--- src/rtl/press_arbiter_if.sv ---
// Button/command bus between raw push-button inputs, the arbiter and the shared resource.
interface press_arbiter_if #(
    parameter int unsigned N   = 4,
    parameter int unsigned IDW = $clog2(N)
);
    logic [N-1:0]   bi;
    logic           done;
    logic           go;
    logic [IDW-1:0] go_id;
    logic [N-1:0]   pending;
    logic           drop;
    logic           timeout;

    modport master (
        output bi, done,
        input  go, go_id, pending, drop, timeout
    );

    modport slave (
        input  bi, done,
        output go, go_id, pending, drop, timeout
    );
endinterface

--- src/rtl/press_arbiter.sv ---
// Edge-detects N button channels, latches presses as pending and grants one at a time
// round-robin to a single resource using a go/done handshake with a timeout guard.
module press_arbiter #(
    parameter int unsigned N       = 4,
    parameter int unsigned TIMEOUT = 16
) (
    input logic              clk,
    input logic              rst,
    press_arbiter_if.slave   bus
);
    localparam int unsigned IDW = $clog2(N);
    localparam int unsigned CW  = $clog2(TIMEOUT + 1);

    typedef enum logic [1:0] {
        IDLE      = 2'd0,
        ISSUE     = 2'd1,
        WAIT_DONE = 2'd2
    } state_e;

    state_e         state_q, state_d;
    logic [N-1:0]   prev_q;
    logic [N-1:0]   pending_q, pending_d;
    logic [IDW-1:0] ptr_q, ptr_d;
    logic [IDW-1:0] go_id_q, go_id_d;
    logic [CW-1:0]  cnt_q, cnt_d;
    logic           drop_q, drop_d;
    logic           timeout_q, timeout_d;

    logic [N-1:0]   edge_c;
    logic [N-1:0]   clr_c;
    logic           pick_found_c;
    logic [IDW-1:0] pick_idx_c;

    assign edge_c = bus.bi & ~prev_q;

    // Channel cleared on the edge leaving ISSUE; a same-edge press re-sets it.
    always_comb begin
        clr_c = '0;
        if (state_q == ISSUE) begin
            clr_c[go_id_q] = 1'b1;
        end
    end

    assign pending_d = (pending_q & ~clr_c) | edge_c;
    assign drop_d    = |(edge_c & pending_q & ~clr_c);

    // First pending channel searching ptr, ptr+1, ... wrapping at N.
    always_comb begin
        pick_found_c = 1'b0;
        pick_idx_c   = '0;
        for (int unsigned k = 0; k < N; k++) begin
            logic [IDW-1:0] cand;
            cand = IDW'((32'(ptr_q) + k) % N);
            if (!pick_found_c && pending_q[cand]) begin
                pick_found_c = 1'b1;
                pick_idx_c   = cand;
            end
        end
    end

    always_comb begin
        state_d   = state_q;
        go_id_d   = go_id_q;
        ptr_d     = ptr_q;
        cnt_d     = cnt_q;
        timeout_d = 1'b0;
        unique case (state_q)
            IDLE: begin
                if (pick_found_c) begin
                    go_id_d = pick_idx_c;
                    state_d = ISSUE;
                end
            end
            ISSUE: begin
                ptr_d   = (go_id_q == IDW'(N - 1)) ? '0 : go_id_q + IDW'(1);
                cnt_d   = '0;
                state_d = WAIT_DONE;
            end
            WAIT_DONE: begin
                if (bus.done) begin
                    state_d = IDLE;
                end else if (cnt_q == CW'(TIMEOUT - 1)) begin
                    state_d   = IDLE;
                    timeout_d = 1'b1;
                end else begin
                    cnt_d = cnt_q + CW'(1);
                end
            end
            default: begin
                state_d = IDLE;
            end
        endcase
    end

    always_ff @(posedge clk or posedge rst) begin
        if (rst) begin
            state_q   <= IDLE;
            prev_q    <= '0;
            pending_q <= '0;
            ptr_q     <= '0;
            go_id_q   <= '0;
            cnt_q     <= '0;
            drop_q    <= 1'b0;
            timeout_q <= 1'b0;
        end else begin
            state_q   <= state_d;
            prev_q    <= bus.bi;
            pending_q <= pending_d;
            ptr_q     <= ptr_d;
            go_id_q   <= go_id_d;
            cnt_q     <= cnt_d;
            drop_q    <= drop_d;
            timeout_q <= timeout_d;
        end
    end

    // go is a pure decode of the state register, so it falls with an async reset.
    assign bus.go      = (state_q == ISSUE);
    assign bus.go_id   = go_id_q;
    assign bus.pending = pending_q;
    assign bus.drop    = drop_q;
    assign bus.timeout = timeout_q;
endmodule

--- src/flat_wrapper.sv ---
// flat-port wrapper written by rule: the top's interface ports become plain ports
module press_arbiter_flat 
#(
    parameter int unsigned N       = 4,
    parameter int unsigned TIMEOUT = 16
)
  (clk, rst, bus_bi, bus_done, bus_go, bus_go_id, bus_pending, bus_drop, bus_timeout);
  press_arbiter_if #(.N(N), .IDW((2))) bus_i ();
  input logic clk;
  input logic rst;
  input wire logic [$bits(bus_i.bi)-1:0] bus_bi;
  input wire logic [$bits(bus_i.done)-1:0] bus_done;
  output wire logic [$bits(bus_i.go)-1:0] bus_go;
  output wire logic [$bits(bus_i.go_id)-1:0] bus_go_id;
  output wire logic [$bits(bus_i.pending)-1:0] bus_pending;
  output wire logic [$bits(bus_i.drop)-1:0] bus_drop;
  output wire logic [$bits(bus_i.timeout)-1:0] bus_timeout;
  assign bus_i.bi = bus_bi;
  assign bus_i.done = bus_done;
  assign bus_go = bus_i.go;
  assign bus_go_id = bus_i.go_id;
  assign bus_pending = bus_i.pending;
  assign bus_drop = bus_i.drop;
  assign bus_timeout = bus_i.timeout;
  press_arbiter #(.N(N), .TIMEOUT(TIMEOUT)) u_core (.clk(clk), .rst(rst), .bus(bus_i));
endmodule
--- config.mk ---
export PLATFORM = ihp-sg13g2
export DESIGN_NAME = press_arbiter_flat
export DESIGN_NICKNAME = d
export VERILOG_FILES = /design/src/rtl/press_arbiter_if.sv /design/src/rtl/press_arbiter.sv /design/src/flat_wrapper.sv
export SDC_FILE = /design/constraint.sdc
export NUM_CORES = 1
export LEC_CHECK = 0
export BUFFER_PORTS_ARGS = -buffer_cell sg13g2_buf_2
export CAP_MARGIN = 20
export CORE_AREA = 18 18 81 84
export CTS_CLUSTER_DIAMETER = 30
export DETAILED_ROUTE_END_ITERATION = 10
export DIE_AREA = 0 0 99 102
export GPL_TIMING_DRIVEN = 0
export PLACE_DENSITY = 0.66
export SYNTH_ARGS = -nofsm -noshare
export SYNTH_HDL_FRONTEND = slang
export SYNTH_SLANG_ARGS = --single-unit
--- constraint.sdc ---
create_clock -name clk -period 1.6 [get_ports clk]
set_input_delay 0.08 -clock clk [delete_from_list [all_inputs] [get_ports clk]]
set_output_delay 0.08 -clock clk [all_outputs]
set_load 0.05 [all_outputs]
==> run_results.csv, run 1 <==
group,metric,value,unit
cells_and_area,final_util,0.5000,
worst_setup_path,critPathArrivalTime,1070,ps
floorplanning,start_util,0.4271,
worst_setup_path,required,1520,ps
run_status,status,"completed",
routing,drt_iter0_drc,52,
timing,fin_crit,1147,ps
timing,tightest_slew,265.2,ps
power,ir_worst_vdd,0.006030,V
global_route,gr-usage-metal3,0.06020,
global_route,antenna_found_initial,0,
run,drv_cap,0,
routing,drtPass1Iterations,6,
place,hpwl,2.007,mm
place,place.gp.congestion,0.4584,
global_route,grt_pass1_vias,766,
synth,synth_fp_nets,101,
cells_and_area,n_fill_cell,233,
global_route,grt_util_all_layers,0.04203,
synth,yosysWarnings,1,
synth,ys_ff_latch,21,
cells_and_area,diodes,0,
clock_network,cts_tree,"built",
timing,finalSetupTns,0,ps
hold_path,hp-class,"input port to flip-flop",
timing,finalHoldViolations,0,
synth,syn-instance-count,94,
clock_network,clockBufferDepth,2,
cells_and_area,mostFrequentLayoutCells,"21 x dfrbpq_1, 20 x buf_2, 13 x nand2_1, 10 x nand2b_1, 10 x o21ai_1",
floorplanning,dieWidth,99,microns
global_route,gr-usage-metal2,0.1133,
routing,antenna_left,0,
synth,synth_area_per_cell,18.22,sq um
worst_setup_path,worstPathMaxFanout,8,
routing,wl_per_cell,21.38,microns
timing,fmax,0.8718,GHz
clock_network,clock_sinks,21,
clock_network,cts.root.buffer_cell,"buf_2",
global_route,grt_busiest_layer,"Metal2",
worst_setup_path,worst_setup_path_end_kind,"primary output",
power,power_density,869.3,mW/mm^2
clock_network,htree_levels,2,
routing,wl,2.673,mm
timing,relSlewSlack,0.8942,
global_route,grt_max_degree,9,
routing,viasPerCell,5.976,
cells_and_area,finalNetCount,131,
cells_and_area,seq_area,0.001029,sq mm
floorplanning,core_area,0.004010,sq mm
power,p_leak,135.0,nW
cells_and_area,design_area,0.002005,sq mm
timing,skew,6.747,ps
clock_network,insertion_delay,190,ps
place,portBuffers,15,
timing,drv_fanout,0,
floorplanning,nWellTaps,0,
cells_and_area,synthToLayoutAreaGrowth,17.05,%
clock_network,cts.clk_slew.worst_paths,60,ps
timing,rsz0062_at_grt,"false",
cells_and_area,multi_input_area,627.8,sq um
timing,drv_slew,0,
routing,num_vias,747,
cells_and_area,drive_gt1_frac,0.1840,
worst_setup_path,critPathLaunchType,"flip-flop",
worst_setup_path,critical_path_class,"flip-flop to primary output",
global_route,grt_first_pass_wirelength,4.485,mm
place,dpl_cell_area,0.001878,sq mm
global_route,metal4_usage,0,
floorplanning,num_rows,17,
routing,route.detailed.drc,0,
floorplanning,die_height,102,microns
clock_network,ctsResizeCount,0,
clock_network,numCtsBuffers,5,
floorplanning,dieArea,0.01010,sq mm
synth,synth.cell_area,0.001713,sq mm
timing,timing.final.crit_share,0.7169,
synth,ys_types,20,
cells_and_area,final_common_cell,"dfrbpq_1",
floorplanning,pin_count,16,
global_route,gr-total-overflow,0,
synth,synth_seq_area_share,0.6007,
timing,setup_viol_count_final,0,
==> area by class of cell <==
class | instances | share of cell area
Inverter | 6 | 0.01629
Sequential cell | 21 | 0.5131
Clock inverter | 3 | 0.008145
Timing Repair Buffer | 23 | 0.1149
Buffer | 1 | 0.01176
Multi-Input combinational cell | 66 | 0.3131
Clock buffer | 5 | 0.02262
==> path summary, 6_finish.rpt <==
kind                                                    start                         endpoint  slack [ps]  cells after the start
worst max-delay path            u_core.state_q[1]$_DFFE_PP0P_                           bus_go         450                      5
worst min-delay path                                 bus_done      u_core.cnt_q[1]$_DFFE_PP0P_         130                      4
worst max register to register  u_core.state_q[0]$_DFFE_PP0P_        u_core.bus.drop$_DFF_PP0_         500                      6
worst min register to register    u_core.cnt_q[4]$_DFFE_PP0P_      u_core.cnt_q[3]$_DFFE_PP0P_         280                      1
max in group asynchronous                                 rst  u_core.bus.pending[0]$_DFF_PP0_        1030                      4
min in group asynchronous                                 rst      u_core.cnt_q[4]$_DFFE_PP0P_         270                      3
==> synthesized netlist by cell type, drive strengths merged <==
master / n / share of area
nand2b: 11 / 0.061
mux2: 2 / 0.021
nor3: 3 / 0.020
nand2: 13 / 0.055
nand4: 1 / 0.0064
and2: 2 / 0.011
buf: 1 / 0.014
nor4: 3 / 0.019
inv: 6 / 0.019
nor2b: 1 / 0.0053
or2: 1 / 0.0053
o21ai: 10 / 0.053
dfrbpq: 21 / 0.60
a21oi: 7 / 0.037
or4: 1 / 0.0085
a22oi: 2 / 0.013
nor2: 6 / 0.025
a221oi: 3 / 0.025
==> critical path, cell delays in order (launching register included) <==
cell      delay (ps)
dfrbpq_1         250
nand2b_2         130
buf_8             80
buf_1            170
inv_1            100
buf_2            150
==> power by group <==
group,internal (mW),switching [mW]
registers,0.900,0.119
logic,0.215,0.334
clock network,0.0680,0.107
total,1.18,0.560
==> layer usage <==
metal / wire length (microns) / up-vias
Metal1: - / 402
Metal2: 1513 / 332
Metal3: 1070 / 13
Metal4: 88 / 0
Metal5: 0 / -
==> cell families after synthesis <==
logic type / synth area share
compound gates: 0.1281
simple gates: 0.2172
mux: 0.02119
flops: 0.6007
buf+inv: 0.03284
==> sequential cells by signal (all words and copies together) (netlist names) <==
register,cells
u_core.bus.drop,1
u_core.bus.go_id,2
u_core.bus.pending,4
u_core.bus.timeout,1
u_core.cnt_q,5
u_core.prev_q,4
u_core.ptr_q,2
u_core.state_q,2
==> through the flow <==
step	std cells	hold WS, ps	setup WS, ps	total power, mW
4_1_cts	125	115.6	426.0	1.759
6_report	125	126.5	452.9	1.743
3_5_place_dp	113	178.4	506.4	1.578
5_1_grt	125	122.9	341.4	1.852
2_1_floorplan	94	112.2	649.8	1.416
3_3_place_gp	109	178.0	644.2	1.553
==> timing repair <==
item / in CTS / in global routing
endpoints found under the setup margin: 0 / 0
endpoints found under the hold margin: 4 / 0
hold buffers: 4 / 0
setup buffers: 0 / 0
Note: power is estimated with default switching activity, not from simulation.
==> run 2: changes to the inputs <==
==> constraint.sdc (replaced) <==
create_clock -name clk -period 1.1 [get_ports clk]
set_input_delay 0.055 -clock clk [delete_from_list [all_inputs] [get_ports clk]]
set_output_delay 0.055 -clock clk [all_outputs]
set_load 0.05 [all_outputs]
==> run_results.csv, run 2 (synthesized netlist as in run 1, its figures left out) <==
group,metric,value,unit
place,placed_cells,113,
clock_network,numCtsBuffers,5,
floorplanning,num_rows,17,
timing,finalSetupTns,0,ps
power,p_comb_frac,0.317,
routing,antenna_left,0,
worst_setup_path,worst_setup_path_end_kind,"flip-flop",
power,p_switching,0.8165,mW
worst_setup_path,max_stage_delay,220,ps
cells_and_area,top_register,"u_core.cnt_q",
timing,setup_ws,89.53,ps
power,p_leak,135.0,nW
power,p_seq_frac,0.583,
power,switching_share,0.3194,
global_route,grt_util_all_layers,0.04214,
timing,rsz0062_at_grt,"false",
routing,viasPerCell,5.976,
place,hpwl,2.007,mm
timing,setup_viol_count_final,0,
floorplanning,pin_count,16,
power,p_int,1.740,mW
timing,timing.hold.ws,100.8,ps
power,power_density,1268,mW/mm^2
cells_and_area,largest_register_ffs,5,
worst_setup_path,worstPathMaxFanout,8,
worst_setup_path,crit_path_cell_trace,"nand2b_2 > buf_8 > buf_2 > o21ai_1 > nor2_1 > or4_1",
power,power_frac_clock,0.100,
floorplanning,core_area,0.004010,sq mm
global_route,grt_first_pass_wirelength,4.507,mm
cells_and_area,mostFrequentLayoutCells,"20 x buf_2, 19 x dfrbpq_1, 13 x nand2_1, 10 x nand2b_1, 10 x o21ai_1",
hold_path,whs_path_depth,4,
timing,finalHoldViolations,0,
run,drv_cap,0,
routing,num_vias,747,
worst_setup_path,critPathSlowestCell,"dfrbpq_2",
worst_setup_path,critical_path_class,"flip-flop to flip-flop",
floorplanning,nWellTaps,0,
timing,drv_slew,0,
cells_and_area,finalNetCount,131,
global_route,gr-total-overflow,0,
floorplanning,start_util,0.4271,
clock_network,clockBufferDepth,2,
timing,tightest_slew,266.9,ps
timing,fmax,0.9896,GHz
power,total_power,2.556,mW
run_status,status,"completed",
clock_network,htree_levels,2,
worst_setup_path,rr_worst_depth,6,
clock_network,cts_setup_buffers,0,
routing,wl,2.699,mm
cells_and_area,finalNonFillerCells,125,
cells_and_area,final_common_cell,"buf_2",
global_route,grt_pass1_vias,766,
cells_and_area,synthToLayoutAreaGrowth,17.69,%
hold_path,hp-class,"input port to flip-flop",
routing,drt_iter0_drc,56,
cells_and_area,n_fill_cell,233,
place,place_ws,6.423,ps
cells_and_area,drive_gt1_frac,0.2080,
clock_network,cts.clk_slew.worst_paths,60,ps
floorplanning,die_height,102,microns
timing,skew,6.881,ps
routing,drtPass1Iterations,6,
floorplanning,dieWidth,99,microns
routing,route.detailed.drc,0,
routing,wl_per_cell,21.59,microns
cells_and_area,diodes,0,
timing,drv_fanout,0,
clock_network,cts_tree,"built",
clock_network,clock_sinks,21,
timing,relSlewSlack,0.8936,
timing,timing.final.crit_share,0.9186,
clock_network,insertion_delay,190,ps
floorplanning,dieArea,0.01010,sq mm
place,place.gp.congestion,0.4584,
place,portBuffers,15,
worst_setup_path,critPathLaunchType,"flip-flop",
global_route,antenna_found_initial,0,
worst_setup_path,required,1170,ps
power,ir_worst_vdd,0.009854,V
clock_network,cts.root.buffer_cell,"buf_2",
worst_setup_path,critPathArrivalTime,1080,ps
timing,fin_crit,1010,ps
global_route,grt_max_degree,9,
run 2: changes by cell type in the layout (fill, tap and decap cells not counted):
cell / change
buf_1: -1
buf_4: +1
dfrbpq_1: -2
dfrbpq_2: +2
run 2: layout make-up:
cell class,count,area [sq um],area share
Sequential cell,21,1032,0.5121
Multi-Input combinational cell,66,627.8,0.3114
Timing Repair Buffer,23,237.7,0.1179
Clock buffer,5,45.36,0.02250
Inverter,6,32.66,0.01620
Buffer,1,23.59,0.01170
Clock inverter,3,16.33,0.008101
run 2: final timing paths:
| kind | startpoint | end | slack [ps] |
|---|---|---|---|
| min in group asynchronous | rst | u_core.cnt_q[4]$_DFFE_PP0P_ | 240 |
| min | bus_done | u_core.cnt_q[1]$_DFFE_PP0P_ | 100 |
| max in group asynchronous | rst | u_core.cnt_q[0]$_DFFE_PP0P_ | 560 |
| min reg2reg | u_core.cnt_q[4]$_DFFE_PP0P_ | u_core.cnt_q[3]$_DFFE_PP0P_ | 280 |
| max | u_core.state_q[1]$_DFFE_PP0P_ | u_core.bus.drop$_DFF_PP0_ | 90 |
| max reg2reg | u_core.state_q[1]$_DFFE_PP0P_ | u_core.bus.drop$_DFF_PP0_ | 90 |
run 2: worst max-delay path, delay by kind of cell (launching register included):
kind	cells	cell delay, ps
simple gates	3	340
buf+inv	2	200
compound gates	1	130
flops	1	220
run 2: metal layers:
metal   wire [microns]  share of wire  GRT usage
Metal3            1072           0.40    0.06020
Metal4             121          0.045          0
Metal2            1505           0.56     0.1138
Metal5               0              0          0
run 2: what timing repair did:
action                                  CTS  global route
hold buffers                              4             0
hold endpoints to repair                  4             0
endpoints found under the setup margin    2             2
gates resized for setup                   1             3
run 2: power groups by stage:
stage               sequential (mW)  clock, mW  combinational [mW]
global placement               1.49          0               0.766
floorplan                      1.63          0               0.426
CTS                            1.48      0.269               0.811
detailed placement             1.50          0               0.793
finish                         1.49      0.255               0.811
global route                   1.52      0.303               0.891
run 2: through the flow:
step             util  area [sq um]
3_5_place_dp   0.4683          1878
2_1_floorplan       -          1713
5_1_grt        0.5027          2016
6_report       0.5027          2016
3_3_place_gp   0.4611          1849
4_1_cts        0.5005          2007
==> run 3: changes to the inputs <==
--- a/config.mk
+++ b/config.mk
@@ -13,6 +13,7 @@
 export DIE_AREA = 0 0 99 102
 export GPL_TIMING_DRIVEN = 0
 export PLACE_DENSITY = 0.66
+export SETUP_SLACK_MARGIN = 0.2
 export SYNTH_ARGS = -nofsm -noshare
 export SYNTH_HDL_FRONTEND = slang
 export SYNTH_SLANG_ARGS = --single-unit
==> run_results.csv, run 3 (synthesized netlist as in run 1, its figures left out) <==
group,metric,value,unit
floorplanning,start_util,0.4271,
worst_setup_path,max_stage_delay,210,ps
routing,wl,3.159,mm
clock_network,cts.root.buffer_cell,"buf_2",
worst_setup_path,worstPathMaxFanout,5,
global_route,gr-total-overflow,0,
floorplanning,core_area,0.004010,sq mm
worst_setup_path,crit_path_cell_trace,"buf_1 > buf_8 > nand2b_2 > buf_1 > nor2_1 > and2_1 > a221oi_1",
timing,finalSetupTns,0,ps
global_route,gr-usage-metal3,0.06652,
cells_and_area,finalNonFillerCells,136,
timing,rsz0062_at_grt,"true",
routing,viasPerCell,6.037,
worst_setup_path,worst_setup_path_end_kind,"flip-flop",
worst_setup_path,critPathArrivalTime,1030,ps
cells_and_area,finalNetCount,142,
worst_setup_path,critical_path.n_buffers_inverters,3,
routing,antenna_left,0,
worst_setup_path,critical_path_class,"flip-flop to flip-flop",
routing,drt_iter0_drc,63,
place,hpwl,2.103,mm
worst_setup_path,required,1170,ps
global_route,gr-usage-metal2,0.1194,
routing,wl_per_cell,23.23,microns
cells_and_area,top_register,"u_core.cnt_q",
worst_setup_path,crit_family,"simple AND/OR/NAND/NOR gates",
routing,drtPass1Iterations,4,
power,ir_worst_vdd,0.01015,V
routing,route.detailed.drc,0,
timing,drv_slew,0,
power,p_leak,126.7,nW
place,portBuffers,15,
timing,timing.final.crit_share,0.8714,
place,placed_cells,113,
clock_network,numCtsBuffers,5,
cells_and_area,n_fill_cell,212,
hold_path,hp-class,"input port to flip-flop",
power,power_density,1285,mW/mm^2
clock_network,cts_tree,"built",
floorplanning,dieWidth,99,microns
timing,setup_viol_count_final,0,
timing,drv_fanout,0,
clock_network,cts.clk_slew.worst_paths,70,ps
floorplanning,pin_count,16,
cells_and_area,largest_register_ffs,5,
worst_setup_path,critPathLaunchType,"flip-flop",
global_route,grt_busiest_layer,"Metal2",
cells_and_area,mostFrequentLayoutCells,"20 x buf_2, 14 x dfrbpq_1, 12 x nand2_1, 11 x buf_1, 10 x o21ai_1",
cells_and_area,diodes,0,
place,place.gp.congestion,0.4703,
worst_setup_path,worst_path_most_repeated_cell,"buf_1",
timing,skew,11.07,ps
clock_network,htree_levels,2,
floorplanning,nWellTaps,0,
timing,tightest_slew,240.9,ps
global_route,grt_max_degree,9,
global_route,grt_pass1_vias,735,
cells_and_area,multi_input_area,660.4,sq um
cells_and_area,synthToLayoutAreaGrowth,31.46,%
global_route,metal4_usage,0,
cells_and_area,seq_area,0.001041,sq mm
cells_and_area,final_common_cell,"buf_2",
run_status,status,"completed",
routing,num_vias,821,
run,drv_cap,0,
timing,fin_crit,958.5,ps
clock_network,clock_sinks,21,
floorplanning,die_height,102,microns
timing,relSlewSlack,0.9039,
clock_network,clockBufferDepth,2,
global_route,antenna_found_initial,0,
global_route,grt_first_pass_wirelength,4.824,mm
global_route,grt_util_all_layers,0.04516,
worst_setup_path,critPathSlowestCell,"dfrbpq_2",
timing,finalHoldViolations,0,
clock_network,insertion_delay,200,ps
floorplanning,dieArea,0.01010,sq mm
timing,fmax,1.043,GHz
cells_and_area,drive_gt1_frac,0.2941,
floorplanning,num_rows,17,
## run 3: changes by cell type in the layout (fill, tap and decap cells not counted), moves of 2 or more
cell,before,now
buf_16,0,2
buf_1,3,11
dfrbpq_2,2,7
buf_8,1,3
dfrbpq_1,19,14
## run 3: worst reg2reg max path, stage by stage (launching register included)
cell and delay (ps):
dfrbpq_2 210, buf_1 80, buf_8 80, nand2b_2 70, buf_1 90, nor2_1 110
and2_1 120, a221oi_1 70
## run 3: metrics by stage
stage	total power, mW	utilization	hold slack, ps	cell area [sq um]	worst slack, ps
3_5_place_dp	2.314	0.4706	154.9	1887	27.11
5_1_grt	3.049	0.5615	85.92	2252	101.7
3_3_place_gp	2.280	0.4633	153.5	1858	138.5
2_1_floorplan	2.076	-	87.23	1722	200.3
6_report	2.894	0.5615	92.71	2252	141.5
4_1_cts	2.684	0.5208	76.43	2088	177.3
## run 3: metal layers
metal | wire length [microns] | vias up | part of all wire
Metal5 | 0 | - | 0
Metal4 | 123 | 0 | 0.039
Metal3 | 1236 | 30 | 0.39
Metal2 | 1799 | 366 | 0.57
Metal1 | - | 425 | -
## run 3: layout make-up
type	count	share of cell area
plain buffers	1	0.01048
multi-input cells	66	0.2933
clock buffers	5	0.02015
repair buffers	34	0.1861
clock inverters	3	0.007252
flip-flops and latches	21	0.4625
inverters	6	0.02015
## run 3: final timing paths
check	cells past startpoint	slack, ps	to	from
min in group asynchronous	3	240	u_core.cnt_q[4]$_DFFE_PP0P_	rst
min	4	90	u_core.cnt_q[1]$_DFFE_PP0P_	bus_done
min reg2reg	1	280	u_core.cnt_q[3]$_DFFE_PP0P_	u_core.cnt_q[4]$_DFFE_PP0P_
max	7	140	u_core.cnt_q[0]$_DFFE_PP0P_	u_core.state_q[1]$_DFFE_PP0P_
max reg2reg	7	140	u_core.cnt_q[0]$_DFFE_PP0P_	u_core.state_q[1]$_DFFE_PP0P_
max in group asynchronous	4	540	u_core.ptr_q[0]$_DFFE_PP0P_	rst
## run 3: repair_timing
item	4_1_cts	5_1_grt
hold buffers	4	0
endpoints found under the setup margin	6	8
pin swaps	2	3
gates resized for setup	9	12
hold endpoints to repair	4	0
setup buffers	5	6
## run 3: where the power goes
part | internal, mW | total [mW] | switching [mW]
clock network | 0.0990 | 0.267 | 0.168
logic | 0.547 | 1.14 | 0.594
registers | 1.33 | 1.49 | 0.155
total | 1.98 | 2.89 | 0.917
